`src/rtl/rd_cap_pkg.sv`:
```
// ----------------------------------------------------------------------------
// rd_cap_pkg
// Shared definitions for the read-data capture block: the burst FSM state
// encoding and the default sizing constants used by rd_capture and sync_fifo.
// ----------------------------------------------------------------------------
package rd_cap_pkg;

    localparam int DEF_DW       = 8;  // data word width
    localparam int DEF_DEPTH    = 8;  // FIFO depth in words (power of two)
    localparam int DEF_AW       = 3;  // pointer width, log2(DEF_DEPTH)
    localparam int DEF_MIN_ROOM = 4;  // free entries needed to raise room
    localparam int DEF_LENW     = 8;  // burst-length counter width

    // Burst tracking FSM.
    typedef enum logic [1:0] {
        IDLE    = 2'b00,
        CAPTURE = 2'b01,
        DONE    = 2'b10
    } state_t;

endpackage : rd_cap_pkg

```
`src/rtl/rd_capture_sync_fifo.sv`:
```
// ----------------------------------------------------------------------------
// sync_fifo
// Single-clock FIFO with an extra occupancy bit so that full (DEPTH) and
// empty (0) are distinct. The head word is read straight from the storage
// array, so it changes only when the read pointer moves.
//
// Ports:
//   clk      in   system clock
//   rst      in   synchronous active-high reset (pointers/occupancy only)
//   i_push   in   write request; accepted unless full without a same-cycle pop
//   i_pop    in   read request; accepted only when non-empty
//   i_wdata  in   DW  write data
//   o_rdata  out  DW  head word (don't-care while empty)
//   o_full   out  occupancy == DEPTH
//   o_empty  out  occupancy == 0
//   o_count  out  AW+1  occupancy 0..DEPTH
// ----------------------------------------------------------------------------
module sync_fifo
    import rd_cap_pkg::*;
#(
    parameter int DW    = DEF_DW,
    parameter int DEPTH = DEF_DEPTH,
    parameter int AW    = DEF_AW
) (
    input  logic          clk,
    input  logic          rst,
    input  logic          i_push,
    input  logic          i_pop,
    input  logic [DW-1:0] i_wdata,
    output logic [DW-1:0] o_rdata,
    output logic          o_full,
    output logic          o_empty,
    output logic [AW:0]   o_count
);

    localparam logic [AW:0]   C_DEPTH   = (AW+1)'(DEPTH);
    localparam logic [AW:0]   C_CNT_ONE = (AW+1)'(1);
    localparam logic [AW-1:0] C_PTR_ONE = AW'(1);

    logic [DW-1:0] r_mem [DEPTH];
    logic [AW-1:0] r_wr_ptr;
    logic [AW-1:0] r_rd_ptr;
    logic [AW:0]   r_count;

    logic w_wr_en;
    logic w_rd_en;

    // A pop frees the slot the push would need, so a full FIFO still takes
    // a push when it is popped in the same cycle.
    assign w_rd_en = i_pop & ~o_empty;
    assign w_wr_en = i_push & (~o_full | w_rd_en);

    // NOTE: sequential state uses non-blocking assignments so every register
    // samples the pre-edge values, independent of statement order.
    always_ff @(posedge clk) begin
        if (rst) begin
            r_wr_ptr <= '0;
            r_rd_ptr <= '0;
            r_count  <= '0;
        end else begin
            if (w_wr_en) r_wr_ptr <= r_wr_ptr + C_PTR_ONE;
            if (w_rd_en) r_rd_ptr <= r_rd_ptr + C_PTR_ONE;
            if (w_wr_en && !w_rd_en) begin
                r_count <= r_count + C_CNT_ONE;
            end else if (!w_wr_en && w_rd_en) begin
                r_count <= r_count - C_CNT_ONE;
            end
        end
    end

    // NOTE: the storage array is deliberately not reset; occupancy alone
    // defines which entries are meaningful, and an unreset array maps to RAM.
    always_ff @(posedge clk) begin
        if (w_wr_en) r_mem[r_wr_ptr] <= i_wdata;
    end

    assign o_rdata = r_mem[r_rd_ptr];
    assign o_full  = (r_count == C_DEPTH);
    assign o_empty = (r_count == '0);
    assign o_count = r_count;

endmodule : sync_fifo

```
`src/rtl/rd_capture.sv`:
```
// ----------------------------------------------------------------------------
// rd_capture
// Captures strobed memory read data from the cliff read-control FSM into a
// FIFO, presents it on a valid/ready stream, and reports the length of each
// read burst (rd high period) with a one-cycle burst_done pulse.
//
// Ports:
//   clk         in   system clock, rising edge
//   rst         in   synchronous active-high reset
//   rd          in   read cycle active
//   rs          in   read strobe; mem_data valid when rd&rs
//   mem_data    in   DW    memory read data
//   out_data    out  DW    FIFO head word
//   out_valid   out  FIFO non-empty
//   out_ready   in   consumer accepts head word
//   room        out  free entries >= MIN_ROOM (gates upstream go)
//   burst_done  out  one-cycle pulse after a burst ends
//   burst_len   out  LENW  strobes counted in the last completed burst
//   overflow    out  sticky: a strobed word was dropped on a full FIFO
//   ovf_clr     in   clears overflow (a same-cycle drop wins)
// ----------------------------------------------------------------------------
module rd_capture
    import rd_cap_pkg::*;
#(
    parameter int DW       = DEF_DW,
    parameter int DEPTH    = DEF_DEPTH,
    parameter int AW       = DEF_AW,
    parameter int MIN_ROOM = DEF_MIN_ROOM,
    parameter int LENW     = DEF_LENW
) (
    input  logic            clk,
    input  logic            rst,
    input  logic            rd,
    input  logic            rs,
    input  logic [DW-1:0]   mem_data,
    output logic [DW-1:0]   out_data,
    output logic            out_valid,
    input  logic            out_ready,
    output logic            room,
    output logic            burst_done,
    output logic [LENW-1:0] burst_len,
    output logic            overflow,
    input  logic            ovf_clr
);

    localparam logic [AW:0]     C_DEPTH    = (AW+1)'(DEPTH);
    localparam logic [AW:0]     C_MIN_ROOM = (AW+1)'(MIN_ROOM);
    localparam logic [LENW-1:0] C_CNT_MAX  = '1;
    localparam logic [LENW-1:0] C_CNT_ONE  = LENW'(1);

    state_t          r_state;
    state_t          w_state_next;
    logic [LENW-1:0] r_count;
    logic [LENW-1:0] w_count_next;
    logic [LENW-1:0] r_burst_len;
    logic [LENW-1:0] w_len_next;
    logic            w_burst_done;
    logic            r_overflow;

    logic            w_strobe;
    logic            w_drop;
    logic            w_full;
    logic            w_empty;
    logic [AW:0]     w_occ;
    logic [DW-1:0]   w_rdata;

    // rs outside a read cycle is noise from the FSM and is ignored entirely.
    assign w_strobe = rd & rs;

    // A full FIFO always has valid head, so a pop is exactly out_ready.
    assign w_drop = w_strobe & w_full & ~out_ready;

    sync_fifo #(
        .DW    (DW),
        .DEPTH (DEPTH),
        .AW    (AW)
    ) u_fifo (
        .clk     (clk),
        .rst     (rst),
        .i_push  (w_strobe),
        .i_pop   (out_ready),
        .i_wdata (mem_data),
        .o_rdata (w_rdata),
        .o_full  (w_full),
        .o_empty (w_empty),
        .o_count (w_occ)
    );

    // NOTE: every signal driven here gets a default first, so no path through
    // the case leaves a value unassigned and no latch is inferred.
    always_comb begin
        w_state_next = r_state;
        w_count_next = r_count;
        w_len_next   = r_burst_len;
        w_burst_done = 1'b0;
        case (r_state)
            IDLE: begin
                if (rd) begin
                    w_state_next = CAPTURE;
                    w_count_next = LENW'(rs);
                end
            end
            CAPTURE: begin
                if (rd) begin
                    // Saturate rather than wrap so a long burst never
                    // reports a misleadingly small length.
                    if (rs && (r_count != C_CNT_MAX)) begin
                        w_count_next = r_count + C_CNT_ONE;
                    end
                end else begin
                    w_state_next = DONE;
                    w_len_next   = r_count;
                end
            end
            DONE: begin
                w_burst_done = 1'b1;
                if (rd) begin
                    // Back-to-back burst: the rd edge here is the first
                    // cycle of the new burst, so load exactly as from IDLE.
                    w_state_next = CAPTURE;
                    w_count_next = LENW'(rs);
                end else begin
                    w_state_next = IDLE;
                end
            end
            default: begin
                w_state_next = IDLE;
            end
        endcase
    end

    always_ff @(posedge clk) begin
        if (rst) begin
            r_state     <= IDLE;
            r_count     <= '0;
            r_burst_len <= '0;
            r_overflow  <= 1'b0;
        end else begin
            r_state     <= w_state_next;
            r_count     <= w_count_next;
            r_burst_len <= w_len_next;
            if (w_drop) begin
                r_overflow <= 1'b1;
            end else if (ovf_clr) begin
                r_overflow <= 1'b0;
            end
        end
    end

    assign out_data   = w_rdata;
    assign out_valid  = ~w_empty;
    assign room       = (C_DEPTH - w_occ) >= C_MIN_ROOM;
    assign burst_done = w_burst_done;
    assign burst_len  = r_burst_len;
    assign overflow   = r_overflow;

endmodule : rd_capture

```
`config.mk`:
```
export PLATFORM = asap7
export DESIGN_NAME = rd_capture
export DESIGN_NICKNAME = d
export VERILOG_FILES = /design/src/rtl/rd_cap_pkg.sv /design/src/rtl/rd_capture_sync_fifo.sv /design/src/rtl/rd_capture.sv
export SDC_FILE = /design/constraint.sdc
export NUM_CORES = 1
export LEC_CHECK = 0
export ABC_AREA = 1
export BUFFER_PORTS_ARGS = -buffer_cell BUFx4_ASAP7_75t_R
export CORE_AREA = 1 1 9.1 17.3
export CORNER = TC
export CTS_BUF_LIST = BUFx4_ASAP7_75t_R BUFx8_ASAP7_75t_R BUFx16f_ASAP7_75t_R
export DETAILED_ROUTE_END_ITERATION = 12
export DIE_AREA = 0 0 10.1 18.3
export PLACE_DENSITY_LB_ADDON = 0.2
export RECOVER_POWER = 25
export SYNTH_ARGS = -nofsm -noshare
export SYNTH_HDL_FRONTEND = slang
export SYNTH_HIERARCHICAL = 1
export SYNTH_MINIMUM_KEEP_SIZE = 0
export SYNTH_SLANG_ARGS = --single-unit
```
`constraint.sdc`:
```
# times in ps, capacitances in fF
create_clock -name clk -period 350 [get_ports clk]
set_input_delay 17.5 -clock clk [delete_from_list [all_inputs] [get_ports clk]]
set_output_delay 17.5 -clock clk [all_outputs]
set_load 5 [all_outputs]
```
; Word-level counts from Yosys, hierarchy flattened
; Memory sizes are Yosys's and may differ from the RTL's. A register that Yosys moved wholly into a read port is not among the register bits.
; Index checks and enable logic that the tools add are counted.
[totals]
ramBits = 64
memories = 1
out_inout_bits = 20
regBits = 29
[classes]
n_addsub = 6
muxes = 17
eq_ne = 9
order_cmp = 1
n_reduce_logical = 14
n_bitwise = 10
[mem_list]
columns = name, depth, width, read_ports, rd_ports_with_merged_regs, write_ports, line
row1 = u_fifo.r_mem, 8, 8, 1, 1, 1, rd_capture_sync_fifo.sv:40  ; logic [DW-1:0] r_mem [DEPTH];
[op_table]
columns = cell, n
row1 = 2-to-1 mux 8 bit, 3
row2 = case mux 8 bit (2 select lines), 1
row3 = adder 8 x 1 -> 8 bit (second input constant), 1
row4 = 2-to-1 mux 4 bit, 2
row5 = != test 2 bit (second input constant), 4
row6 = != test 8 bit (second input constant), 1
row7 = adder 3 x 1 -> 3 bit (second input constant), 2
row8 = 2-to-1 mux 1 bit, 6
row9 = 2-to-1 mux 3 bit, 2
row10 = case mux 2 bit (3 select lines), 1
row11 = nonzero test 2 bit, 3
row12 = bitwise AND 1 bit, 5
row13 = adder 4 x 1 -> 4 bit (second input constant), 1
row14 = equality test 4 bit (second input constant), 1
row15 = >= comparator 4 x 3 -> 1 bit (second input constant), 1
row16 = logical NOT 4 bit, 1
row17 = 2-to-1 mux 2 bit, 2
row18 = inverter 1 bit, 4
row19 = AND reduction 2 bit, 2
row20 = AND reduction 4 bit, 1
row21 = subtractor 4 x 1 -> 4 bit (second input constant), 1
row22 = subtractor 4 bit (first input constant), 1
row23 = logical AND 1 bit, 3
row24 = equality test 2 x 1 -> 1 bit (second input constant), 1
row25 = other kinds (6), 7

; Logic depth before layout (Yosys ltp)
; Gate-level depths: netlist (run 1).
[logic_depth]
word_depth = 9
mapped_depth = 10

; Hierarchy
; Netlist (run 1), hierarchy kept.
[modules_own_cells]
columns = module, seq_area_each_um2, area_each_um2, instances, cells_each
row1 = sync_fifo, 22.453, 56.629, 1, 458
row2 = rd_capture, 5.540, 16.228, 1, 139

; Worst setup path before layout (run 1)
; Ideal clock, no wire load.
[synth_path]
path_type = register -> register
from = register u_fifo.r_count[0] (netlist: u_fifo/o_count[0])
to = register u_fifo.r_count[2] (netlist: u_fifo/o_count[2])
required_time_ps = 329.4
arrival_time_ps = 291.0
path_buffers = 0
stages_incl_launch_ff = 10
synth_period_minus_slack_ps = 311.6
setup_time_ps = 20.6
slack_ps = 38.4
path_cell_list = DFFHQNx1 NAND2x1 NOR2x2 AOI21x1 NAND2x1 FAx1 OA21x2 AOI21x1 AND2x2 NOR2x1
[synth_between]
word_cells_on_any_way = 16
[synth_rtl]
columns = item, line
row1 = start: declaration, rd_capture_sync_fifo.sv:43  ; logic [AW:0] r_count;
row2 = start signal: assignment, rd_capture_sync_fifo.sv:64  ; r_count <= r_count + C_CNT_ONE;
row3 = start signal: assignment, rd_capture_sync_fifo.sv:66  ; r_count <= r_count - C_CNT_ONE;
row4 = equality test 4 bit (*), rd_capture_sync_fifo.sv:78  ; assign o_full = (r_count == C_DEPTH);
row5 = net w_full, rd_capture.sv:62  ; logic w_full;
row6 = inverter 1 bit (*), rd_capture_sync_fifo.sv:51  ; assign w_wr_en = i_push & (~o_full | w_rd_en);
row7 = OR 1 bit (*), rd_capture_sync_fifo.sv:51
row8 = bitwise AND 1 bit (*), rd_capture_sync_fifo.sv:51
row9 = logical NOT 1 bit, rd_capture_sync_fifo.sv:65  ; end else if (!w_wr_en && w_rd_en) begin
row10 = logical AND 1 bit, rd_capture_sync_fifo.sv:65
row11 = nonzero test 2 bit (no line), -
; The timed path passes the listed nets; every way through them passes the cells marked *. The select of a mux whose other input is x is not followed.
; A chain may end at the register's enable or synchronous reset.

==> impl_metrics.py, run 1 <==
metrics = {
    "critical_path": {
        "rrSetupSlack_ps": 30,
        "r2r_cells": 9,
        "critPathRequiredTime_ps": 333,
        "worst-path-stages": 6,
        "cp_common_cell": "AO21x1",
        "timing.rr.end": "u_fifo/r_mem[1][2]$_DFFE_PP_",
        "worst-setup-path-type": "register to output port",
        "crit_path_start_kind": "register",
        "cp_max_fo": 16,
        "cp_cell_sequence": "INVx1 -> AO21x1 -> AO21x1 -> AO21x1 -> NAND2x1 -> BUFx4",
        "endpoint": "out_data[1]",
        "r2r-start": "u_fifo/o_count[0]$_SDFFE_PP0P_",
        "critPathSlowestCell": "DFFHQNx1",
        "cp_num_buf_inv": 2,
        "critPathMaxStageDelay_ps": 58,
        "critPathTopFamily": "buffers and inverters",
        "endpoint_kind": "output port",
        "critPathArrivalTime_ps": 311,
    },
    "detailed_routing": {
        "first_iter_violations": 44,
        "wl_m3_um": 560,
        "top_layer_used": "M5",
        "routed_wl_mm": 1.13,
        "drtPass1Iterations": 2,
        "drt-m2-wl_um": 486,
        "drc": 0,
        "via_per_inst": 5.86,
        "routed-wl-m4_um": 52,
        "vias": 4514,
        "ant_nets": 0,
        "avgRoutedWirePerCell_um": 1.46,
    },
    "synthesis": {
        "synth-warning-count": 33,
        "synth_top_area_cell": "DFFHQNx1",
        "synth_area_per_cell_um2": 0.122,
        "synth.top_cell.area_share": 0.384,
        "ys_seq_elements": 96,
        "synthTopCellsByCount": "INVx1, DFFHQNx1, NAND2x1, AO21x1, OAI21x1",
        "ys_async_sr_fraction": 0,
        "yosysSeqAreaShare": 0.384,
        "syn-cell-area_um2": 72.9,
        "yosysMostFrequentCell": "INVx1",
        "synth_area_leaders": "DFFHQNx1, NAND2x1, AO21x1",
        "syn_nets": 612,
        "ys_types": 24,
        "synth_ff_type": "DFFHQNx1",
        "synth_cells": 597,
    },
    "floorplan": {
        "io_pins": 34,
        "die_y_um": 18.3,
        "die_area_um2": 185,
        "start_util": 0.559,
        "core_um2": 130,
        "chipWidth_um": 10.1,
        "fp-row-count": 60,
    },
    "timing": {
        "finalSetupViolations": 0,
        "maxSlewHeadroom": 0.547,
        "timing_hold_violations_final": 0,
        "period_share": 0.938,
        "slew_violations": 0,
        "finalClockSkew_ps": 5.69,
        "rsz0062_at_grt": "false",
        "min_period_ps": 328,
        "whs_ps": 3.82,
        "worst_slack_ps": 21.6,
        "tns_ps": 0,
        "worstMarginPinSlew_ps": 145,
        "max_freq_mhz": 3050,
    },
    "power": {
        "p_per_area_nw_per_um2": 11000,
        "ir_worst_vdd_v": 0.00287,
        "leakagePower_nw": 71.3,
    },
    "placed_design": {
        "dp_slack_ps": 47.9,
        "hpwlAfterDp_um": 789,
        "routabilityCongestion": 0.519,
        "io_buffers": 33,
    },
    "clock_network": {
        "postCtsSetupRepairBufs": 0,
        "cts-root-buf": "BUFx4",
        "numClockSinks": 96,
        "ctsHtreeMaxLevel": 3,
        "clkTransAtPathRegs_ps": 29,
        "clock_path_buffers": 2,
        "clk_latency_ps": 67,
        "numCtsBuffers": 9,
        "cts_tree": "built",
    },
    "cells_and_area": {
        "antenna_cells": 0,
        "area_growth_pct": 10.1,
        "post-route-util": 0.616,
        "regArea_um2": 28.0,
        "fin_nets": 660,
        "drive_gt1_frac": 0.228,
        "multi_input_area_um2": 36.2,
        "nFillCells": 771,
    },
    "global_routing": {
        "track_usage": 0.0794,
        "grt_pass1_wl_mm": 1.92,
        "gr-total-overflow": 0,
        "grt_max_degree": 33,
        "grt_pass1_vias": 4296,
    },
    "run_status": {
        "status": "complete, no violations",
    },
    "flow_run": {
        "drv_cap": 0,
    },
    "hold_path": {
        "min_path_type": "primary input to register",
    },
}
[worst reg2reg max path, stage by stage (launching register included)]
cell and delay, ps:
DFFHQNx1 74, NAND2x1 33, NOR2x2 18, AOI21x1 17
BUFx2 31, NAND2x1 25, OR3x1 35, BUFx3 37
NAND2x1 31, OAI21x1 13
[layout make-up]
| class | count | share of cell area |
|---|---|---|
| Inverter | 107 | 0.0592 |
| Timing Repair Buffer | 67 | 0.0754 |
| Clock inverter | 7 | 0.0109 |
| Clock buffer | 9 | 0.0114 |
| Multi-Input combinational cell | 364 | 0.451 |
| Sequential cell | 96 | 0.349 |
| Tap cell | 120 | 0.0436 |
[kinds of logic after synthesis]
kind of cell / Yosys count / share of synthesized area
compound gates: 193 / 0.271
fa+ha+maj: 1 / 0.00280
buf+inv: 137 / 0.118
flops: 96 / 0.384
simple gates: 170 / 0.224
[layer usage]
layer / track usage / up-vias
M2: 0.186 / 2397
M7: 0 / -
M6: 0 / 0
M4: 0.0200 / 25
M5: 0.0236 / 0
M3: 0.158 / 118
M1: - / 1974
[per-stage QoR]
stage,cells,area (µm²),total power [mW]
6_report,770,80.2,0.885
2_1_floorplan,597,72.9,0.670
5_1_grt,770,80.2,0.916
4_1_cts,769,80.3,0.893
3_5_place_dp,731,76.9,0.722
3_3_place_gp,731,76.9,0.720
[power by group]
part	internal (mW)	leakage, nW	switching (mW)
Clock	0.0583	1.88	0.119
Combinational	0.136	48.1	0.166
Sequential	0.382	21.3	0.0243
[timing repair]
item | CTS | global route
hold buffers | 22 | 1
endpoints found under the hold margin | 18 | 1
gates resized for setup | 0 | 0
[worst min path at each step]
stage               from                             end  slack, ps  cells past startpoint
2_1_floorplan        rst  u_fifo/o_count[0]$_SDFFE_PP0P_         26                      2
3_3_place_gp         rst         r_count[4]$_SDFFE_PP0P_         49                      2
3_5_place_dp         rst         r_count[4]$_SDFFE_PP0P_         49                      2
4_1_cts        out_ready           overflow$_SDFFE_PP0P_        0.3                      4
5_1_grt               rs         r_count[0]$_SDFFE_PP0P_        0.7                      4
6_report              rs         r_count[0]$_SDFFE_PP0P_          4                      4
[placed cells by master, fill, tap and decap left out, drive strengths merged]
| cell | n |
|---|---|
| FA | 1 |
| AND3 | 7 |
| NOR2 | 27 |
| CKINVDC | 1 |
| NAND3 | 3 |
| NAND2 | 104 |
| OA211 | 9 |
| INV | 113 |
| BUF | 76 |
| AND2 | 17 |
| OR2 | 1 |
| DFFHQN | 96 |
| OA21 | 17 |
| OR3 | 11 |
| AOI21 | 17 |
| AO21 | 86 |
| OAI21 | 64 |
[sequential cells by signal (all words and copies together) (netlist names), named ones only]
| register | count |
|---|---|
| r_count | 8 |
| burst_len | 8 |
| u_fifo/r_rd_ptr | 3 |
| overflow | 1 |
| u_fifo/r_wr_ptr | 3 |
| u_fifo/r_mem | 64 |
| u_fifo/o_count | 4 |
| r_state | 2 |
Note: power is estimated with default switching activity, not from simulation.
==> run 2: changes to the inputs <==
Settings changed: GPL_ROUTABILITY_DRIVEN from default to 0.
Clock period 350 ps to 320 ps, I/O delays scaled along.
==> run 2 against run 1 <==
Utilization grew 1.0 points. Combinational power grew 13%. Sequential share of layout area shrank 0.57 points. Non-clock buffer count grew 6. Setup slack lost 14 ps. Register-to-register slack lost 17 ps. Total power grew 16%. Count of clock-buffer cells in the layout grew 3. Critical path depth grew 1. Worst hold slack gained 5.3 ps. Largest cell class unchanged.
==> impl_metrics.py, run 2 (same netlist as run 1, synthesis figures left out) <==
metrics = {
    "run_status": {
        "status": "complete, no violations",
    },
    "detailed_routing": {
        "via_per_inst": 5.98,
        "drc": 0,
        "vias": 4638,
        "first_iter_violations": 77,
        "avgRoutedWirePerCell_um": 1.48,
        "routed_wl_mm": 1.15,
        "drtPass1Iterations": 4,
        "ant_nets": 0,
    },
    "critical_path": {
        "rrSetupSlack_ps": 13,
        "critPathSlowestCell": "DFFHQNx1",
        "critPathMaxStageDelay_ps": 65,
        "cp_num_buf_inv": 3,
        "endpoint": "out_data[6]",
        "critPathArrivalTime_ps": 296,
        "r2r-start": "u_fifo/o_count[1]$_SDFFE_PP0P_",
        "endpoint_kind": "output port",
        "critPathTopFamily": "compound AO/OA/AOI/OAI gates",
        "cp_common_cell": "AO21x1",
        "worst-setup-path-type": "register to output port",
        "crit_path_start_kind": "register",
        "cp_cell_sequence": "INVx2 -> BUFx10 -> AO21x1 -> AO21x1 -> AO21x1 -> NAND2x1 -> BUFx4",
        "r2r_cells": 9,
        "timing.rr.end": "u_fifo/r_mem[1][1]$_DFFE_PP_",
        "worst-path-stages": 7,
        "cp_max_fo": 16,
        "critPathRequiredTime_ps": 304,
    },
    "cells_and_area": {
        "nFillCells": 748,
        "final_cell_mix": "INVx1, DFFHQNx1, NAND2x1, AO21x1, OAI21x1",
        "antenna_cells": 0,
        "instances_no_fill": 776,
        "final_common_cell": "INVx1",
        "post-route-util": 0.626,
        "largest-register": "u_fifo/r_mem",
        "stdcell_area_um2": 81.6,
        "area_growth_pct": 12.0,
        "drive_gt1_frac": 0.238,
        "largest_reg_flops": 64,
        "fin_nets": 666,
    },
    "power": {
        "p_per_area_nw_per_um2": 12500,
        "ir_worst_vdd_v": 0.00307,
        "finalPower_mw": 1.02,
        "leakagePower_nw": 73.7,
    },
    "hold_path": {
        "min_from": "rd",
        "min_path_type": "primary input to register",
    },
    "global_routing": {
        "grt_max_degree": 33,
        "grt_pass1_vias": 4375,
        "gr-total-overflow": 0,
        "track_usage": 0.0805,
        "grt_pass1_wl_mm": 1.95,
    },
    "floorplan": {
        "start_util": 0.559,
        "io_pins": 34,
        "die_y_um": 18.3,
        "core_um2": 130,
        "die_area_um2": 185,
        "fp-row-count": 60,
        "chipWidth_um": 10.1,
    },
    "clock_network": {
        "clkTransAtPathRegs_ps": 30,
        "clock_path_buffers": 2,
        "cts_tree": "built",
        "ctsHtreeMaxLevel": 3,
        "numCtsBuffers": 9,
        "numClockSinks": 96,
        "cts-root-buf": "BUFx4",
        "clk_latency_ps": 66,
    },
    "timing": {
        "finalClockSkew_ps": 5.03,
        "tns_ps": 0,
        "min_period_ps": 312,
        "period_share": 0.976,
        "maxSlewHeadroom": 0.543,
        "rsz0062_at_grt": "false",
        "max_freq_mhz": 3200,
        "finalSetupViolations": 0,
        "slew_violations": 0,
        "timing_hold_violations_final": 0,
        "worstMarginPinSlew_ps": 146,
    },
    "placed_design": {
        "io_buffers": 33,
        "placed_cells": 733,
        "placed_area_um2": 77.0,
        "hpwlAfterDp_um": 789,
    },
    "flow_run": {
        "drv_cap": 0,
    },
}
[run 2: final cells by class]
class | instances | area, µm² | share of cell area
clock inverter | 4 | 0.685 | 0.00840
inverter | 107 | 4.77 | 0.0584
sequential | 96 | 28.0 | 0.343
multi-input combinational | 364 | 36.2 | 0.444
tap | 120 | 3.50 | 0.0429
timing repair buffer | 73 | 6.77 | 0.0829
clock buffer | 12 | 1.66 | 0.0204
[run 2: worst min path at each step]
stage                                          end  cells after the start  slack [ps]
global route               r_state[0]$_SDFFE_PP0P_                      3           5
global placement           r_count[4]$_SDFFE_PP0P_                      2          47
CTS                        r_state[0]$_SDFFE_PP0P_                      3           7
finish                     r_state[0]$_SDFFE_PP0P_                      3           9
detailed placement         r_count[4]$_SDFFE_PP0P_                      2          48
floorplan           u_fifo/o_count[0]$_SDFFE_PP0P_                      2          25
[run 2: report_power, final]
part | switching, mW | internal (mW) | leakage, nW
registers | 0.0261 | 0.417 | 21.3
logic | 0.186 | 0.155 | 49.6
clock network | 0.132 | 0.108 | 2.83
[run 2: repair_timing]
item / CTS / global route
gates resized for setup: 4 / 11
endpoints found under the setup margin: 8 / 9
cloned: 0 / 1
setup buffers: 0 / 2
hold buffers: 24 / 0
hold endpoints to repair: 18 / 0
[run 2: layer usage]
metal,wire length [µm],vias up,part of all wire,track usage
M1,-,1986,-,-
M2,501,2491,0.44,0.195
M3,563,132,0.49,0.157
M4,58,29,0.051,0.0207
M5,25,0,0.022,0.0225
M6,0,0,0,0
M7,0,-,0,0
[run 2: worst register-to-register path, stage delays in order, from the launching register on]
cell and delay [ps]:
DFFHQNx1 72, NAND2x1 35, NOR2x2 19, AOI21x1 18, BUFx3 28, NAND2x2 17, OR3x1 30, BUFx3 37
NAND2x1 35, OAI21x1 14
[run 2: metrics by stage]
stage | hold slack [ps] | setup WS, ps
global route | 4.94 | 0.424
detailed placement | 47.8 | 18.1
CTS | 6.63 | 0.947
finish | 9.10 | 7.58
floorplan | 25.0 | 8.42
global placement | 47.4 | 23.9
==> run 3: changes to the inputs <==
Settings changed: BUFFER_PORTS_ARGS -buffer_cell BUFx4_ASAP7_75t_R to -buffer_cell BUFx2_ASAP7_75t_R.
==> run 3 against run 2 <==
Die area unchanged. Utilization down 0.73 points. First-iteration DRC count is 25% lower. Cell area down 1.2%. Critical path type is now register to register. Fmax increased by 2.1%. Setup slack better by 6.5 ps. Highest routed layer unchanged. Worst hold slack lost 4.4 ps.
==> impl_metrics.py, run 3 (same netlist as run 1, synthesis figures left out) <==
metrics = {
    "placed_design": {
        "hpwlAfterDp_um": 805,
        "io_buffers": 33,
        "placed_cells": 736,
        "dp_slack_ps": 19.2,
    },
    "critical_path": {
        "critPathRequiredTime_ps": 380,
        "critPathArrivalTime_ps": 366,
        "crit_path_start_kind": "register",
        "worst-setup-path-type": "register to register",
        "cp_max_fo": 16,
        "endpoint_kind": "register",
    },
    "clock_network": {
        "clock_path_buffers": 2,
        "clk_latency_ps": 65,
        "clkTransAtPathRegs_ps": 27,
        "cts-root-buf": "BUFx4",
        "cts_tree": "built",
        "ctsHtreeMaxLevel": 3,
        "numCtsBuffers": 9,
        "numClockSinks": 96,
    },
    "global_routing": {
        "grt_pass1_vias": 4429,
        "grt_max_degree": 33,
        "grt_pass1_wl_mm": 1.95,
        "gr-total-overflow": 0,
        "track_usage": 0.0802,
    },
    "floorplan": {
        "fp-row-count": 60,
        "chipWidth_um": 10.1,
        "die_area_um2": 185,
        "start_util": 0.559,
        "io_pins": 34,
        "die_y_um": 18.3,
        "core_um2": 130,
    },
    "power": {
        "combinationalPowerShare": 0.326,
        "internal_power_mw": 0.690,
        "p_per_area_nw_per_um2": 12600,
        "pwr-share-clk": 0.240,
        "netSwitchingPower_mw": 0.329,
        "power_frac_seq": 0.434,
        "p_sw_frac": 0.323,
        "ir_worst_vdd_v": 0.00273,
        "leakagePower_nw": 72.2,
        "finalPower_mw": 1.02,
    },
    "detailed_routing": {
        "vias": 4613,
        "drc": 0,
        "drtPass1Iterations": 3,
        "via_per_inst": 5.94,
        "avgRoutedWirePerCell_um": 1.47,
        "routed_wl_mm": 1.14,
        "first_iter_violations": 58,
        "ant_nets": 0,
    },
    "timing": {
        "tns_ps": 0,
        "worstMarginPinSlew_ps": 147,
        "maxSlewHeadroom": 0.540,
        "rsz0062_at_grt": "false",
        "min_period_ps": 306,
        "period_share": 0.956,
        "finalClockSkew_ps": 4.18,
        "slew_violations": 0,
        "timing_hold_violations_final": 0,
        "max_freq_mhz": 3270,
        "finalSetupViolations": 0,
        "worst_slack_ps": 14.1,
        "whs_ps": 4.74,
    },
    "cells_and_area": {
        "largest_reg_flops": 64,
        "largest-register": "u_fifo/r_mem",
        "fin_nets": 667,
        "final_cell_mix": "INVx1, DFFHQNx1, NAND2x1, AO21x1, OAI21x1",
        "drive_gt1_frac": 0.240,
        "final_common_cell": "INVx1",
        "antenna_cells": 0,
        "instances_no_fill": 777,
        "nFillCells": 759,
        "area_growth_pct": 10.7,
    },
    "flow_run": {
        "drv_cap": 0,
    },
    "hold_path": {
        "min_path_type": "primary input to register",
    },
    "run_status": {
        "status": "complete, no violations",
    },
}
## run 3: cell count changes in the layout (fill, tap and decap cells not counted), moves of 2 or more
cell | before | now
INVx6 | 2 | 0
BUFx4 | 40 | 9
BUFx3 | 13 | 21
BUFx8 | 0 | 3
INVx3 | 0 | 3
BUFx4f | 4 | 0
BUFx2 | 24 | 51
## run 3: critical path: stages, from the launching register on
cell,delay [ps]
DFFHQNx1,75
INVx4,12
NAND2x1,17
NOR2x2,14
AOI21x1,39
NAND2x2,25
OR3x1,33
BUFx3,36
NAND2x1,26
OAI21x1,14
## run 3: power groups by stage
| stage | sequential (mW) | combinational, mW | clock, mW |
|---|---|---|---|
| final | 0.442 | 0.333 | 0.245 |
| after global routing | 0.444 | 0.351 | 0.259 |
| after CTS | 0.443 | 0.330 | 0.248 |
| after detailed placement | 0.458 | 0.323 | 0 |
| after global placement | 0.458 | 0.321 | 0 |
| after floorplan | 0.458 | 0.275 | 0 |
## run 3: worst paths after layout
path                                  end  depth (start not counted)                            from  slack, ps
max reg2reg  u_fifo/r_mem[1][7]$_DFFE_PP_                          9  u_fifo/o_count[3]$_SDFFE_PP0P_         14
min reg2reg  u_fifo/r_mem[7][6]$_DFFE_PP_                          2    u_fifo/r_mem[7][6]$_DFFE_PP_         65
min               r_state[1]$_SDFFE_PP0P_                          4                             rst          5
max          u_fifo/r_mem[1][7]$_DFFE_PP_                          9  u_fifo/o_count[3]$_SDFFE_PP0P_         14
## run 3: what timing repair did
action,4_1_cts,5_1_grt
endpoints found under the hold margin,40,0
hold buffers,24,0
setup buffers,1,0
resized for setup,5,11
setup endpoints to repair,8,8
## run 3: layout make-up
class,count,area [µm²],area share
clock buffer,14,2.08,0.0259
clock inverter,2,0.146,0.00181
inverter,107,4.80,0.0595
multi-input combinational,364,36.2,0.449
sequential,96,28.0,0.347
tap,120,3.50,0.0434
timing repair buffer,74,5.90,0.0732
## run 3: routing by layer
metal | wire length [µm] | vias up | GRT usage
M5 | 25 | 0 | 0.0234
M4 | 51 | 25 | 0.0162
M3 | 571 | 117 | 0.163
M1 | - | 1988 | -
M6 | 0 | 0 | 0
M7 | 0 | - | 0
M2 | 494 | 2483 | 0.188
## run 3: per-stage QoR
stage | area [µm²] | utilization
after floorplan | 72.9 | -
after global routing | 80.6 | 0.619
final | 80.6 | 0.619
after detailed placement | 76.4 | 0.586
after CTS | 80.5 | 0.618
after global placement | 76.4 | 0.586
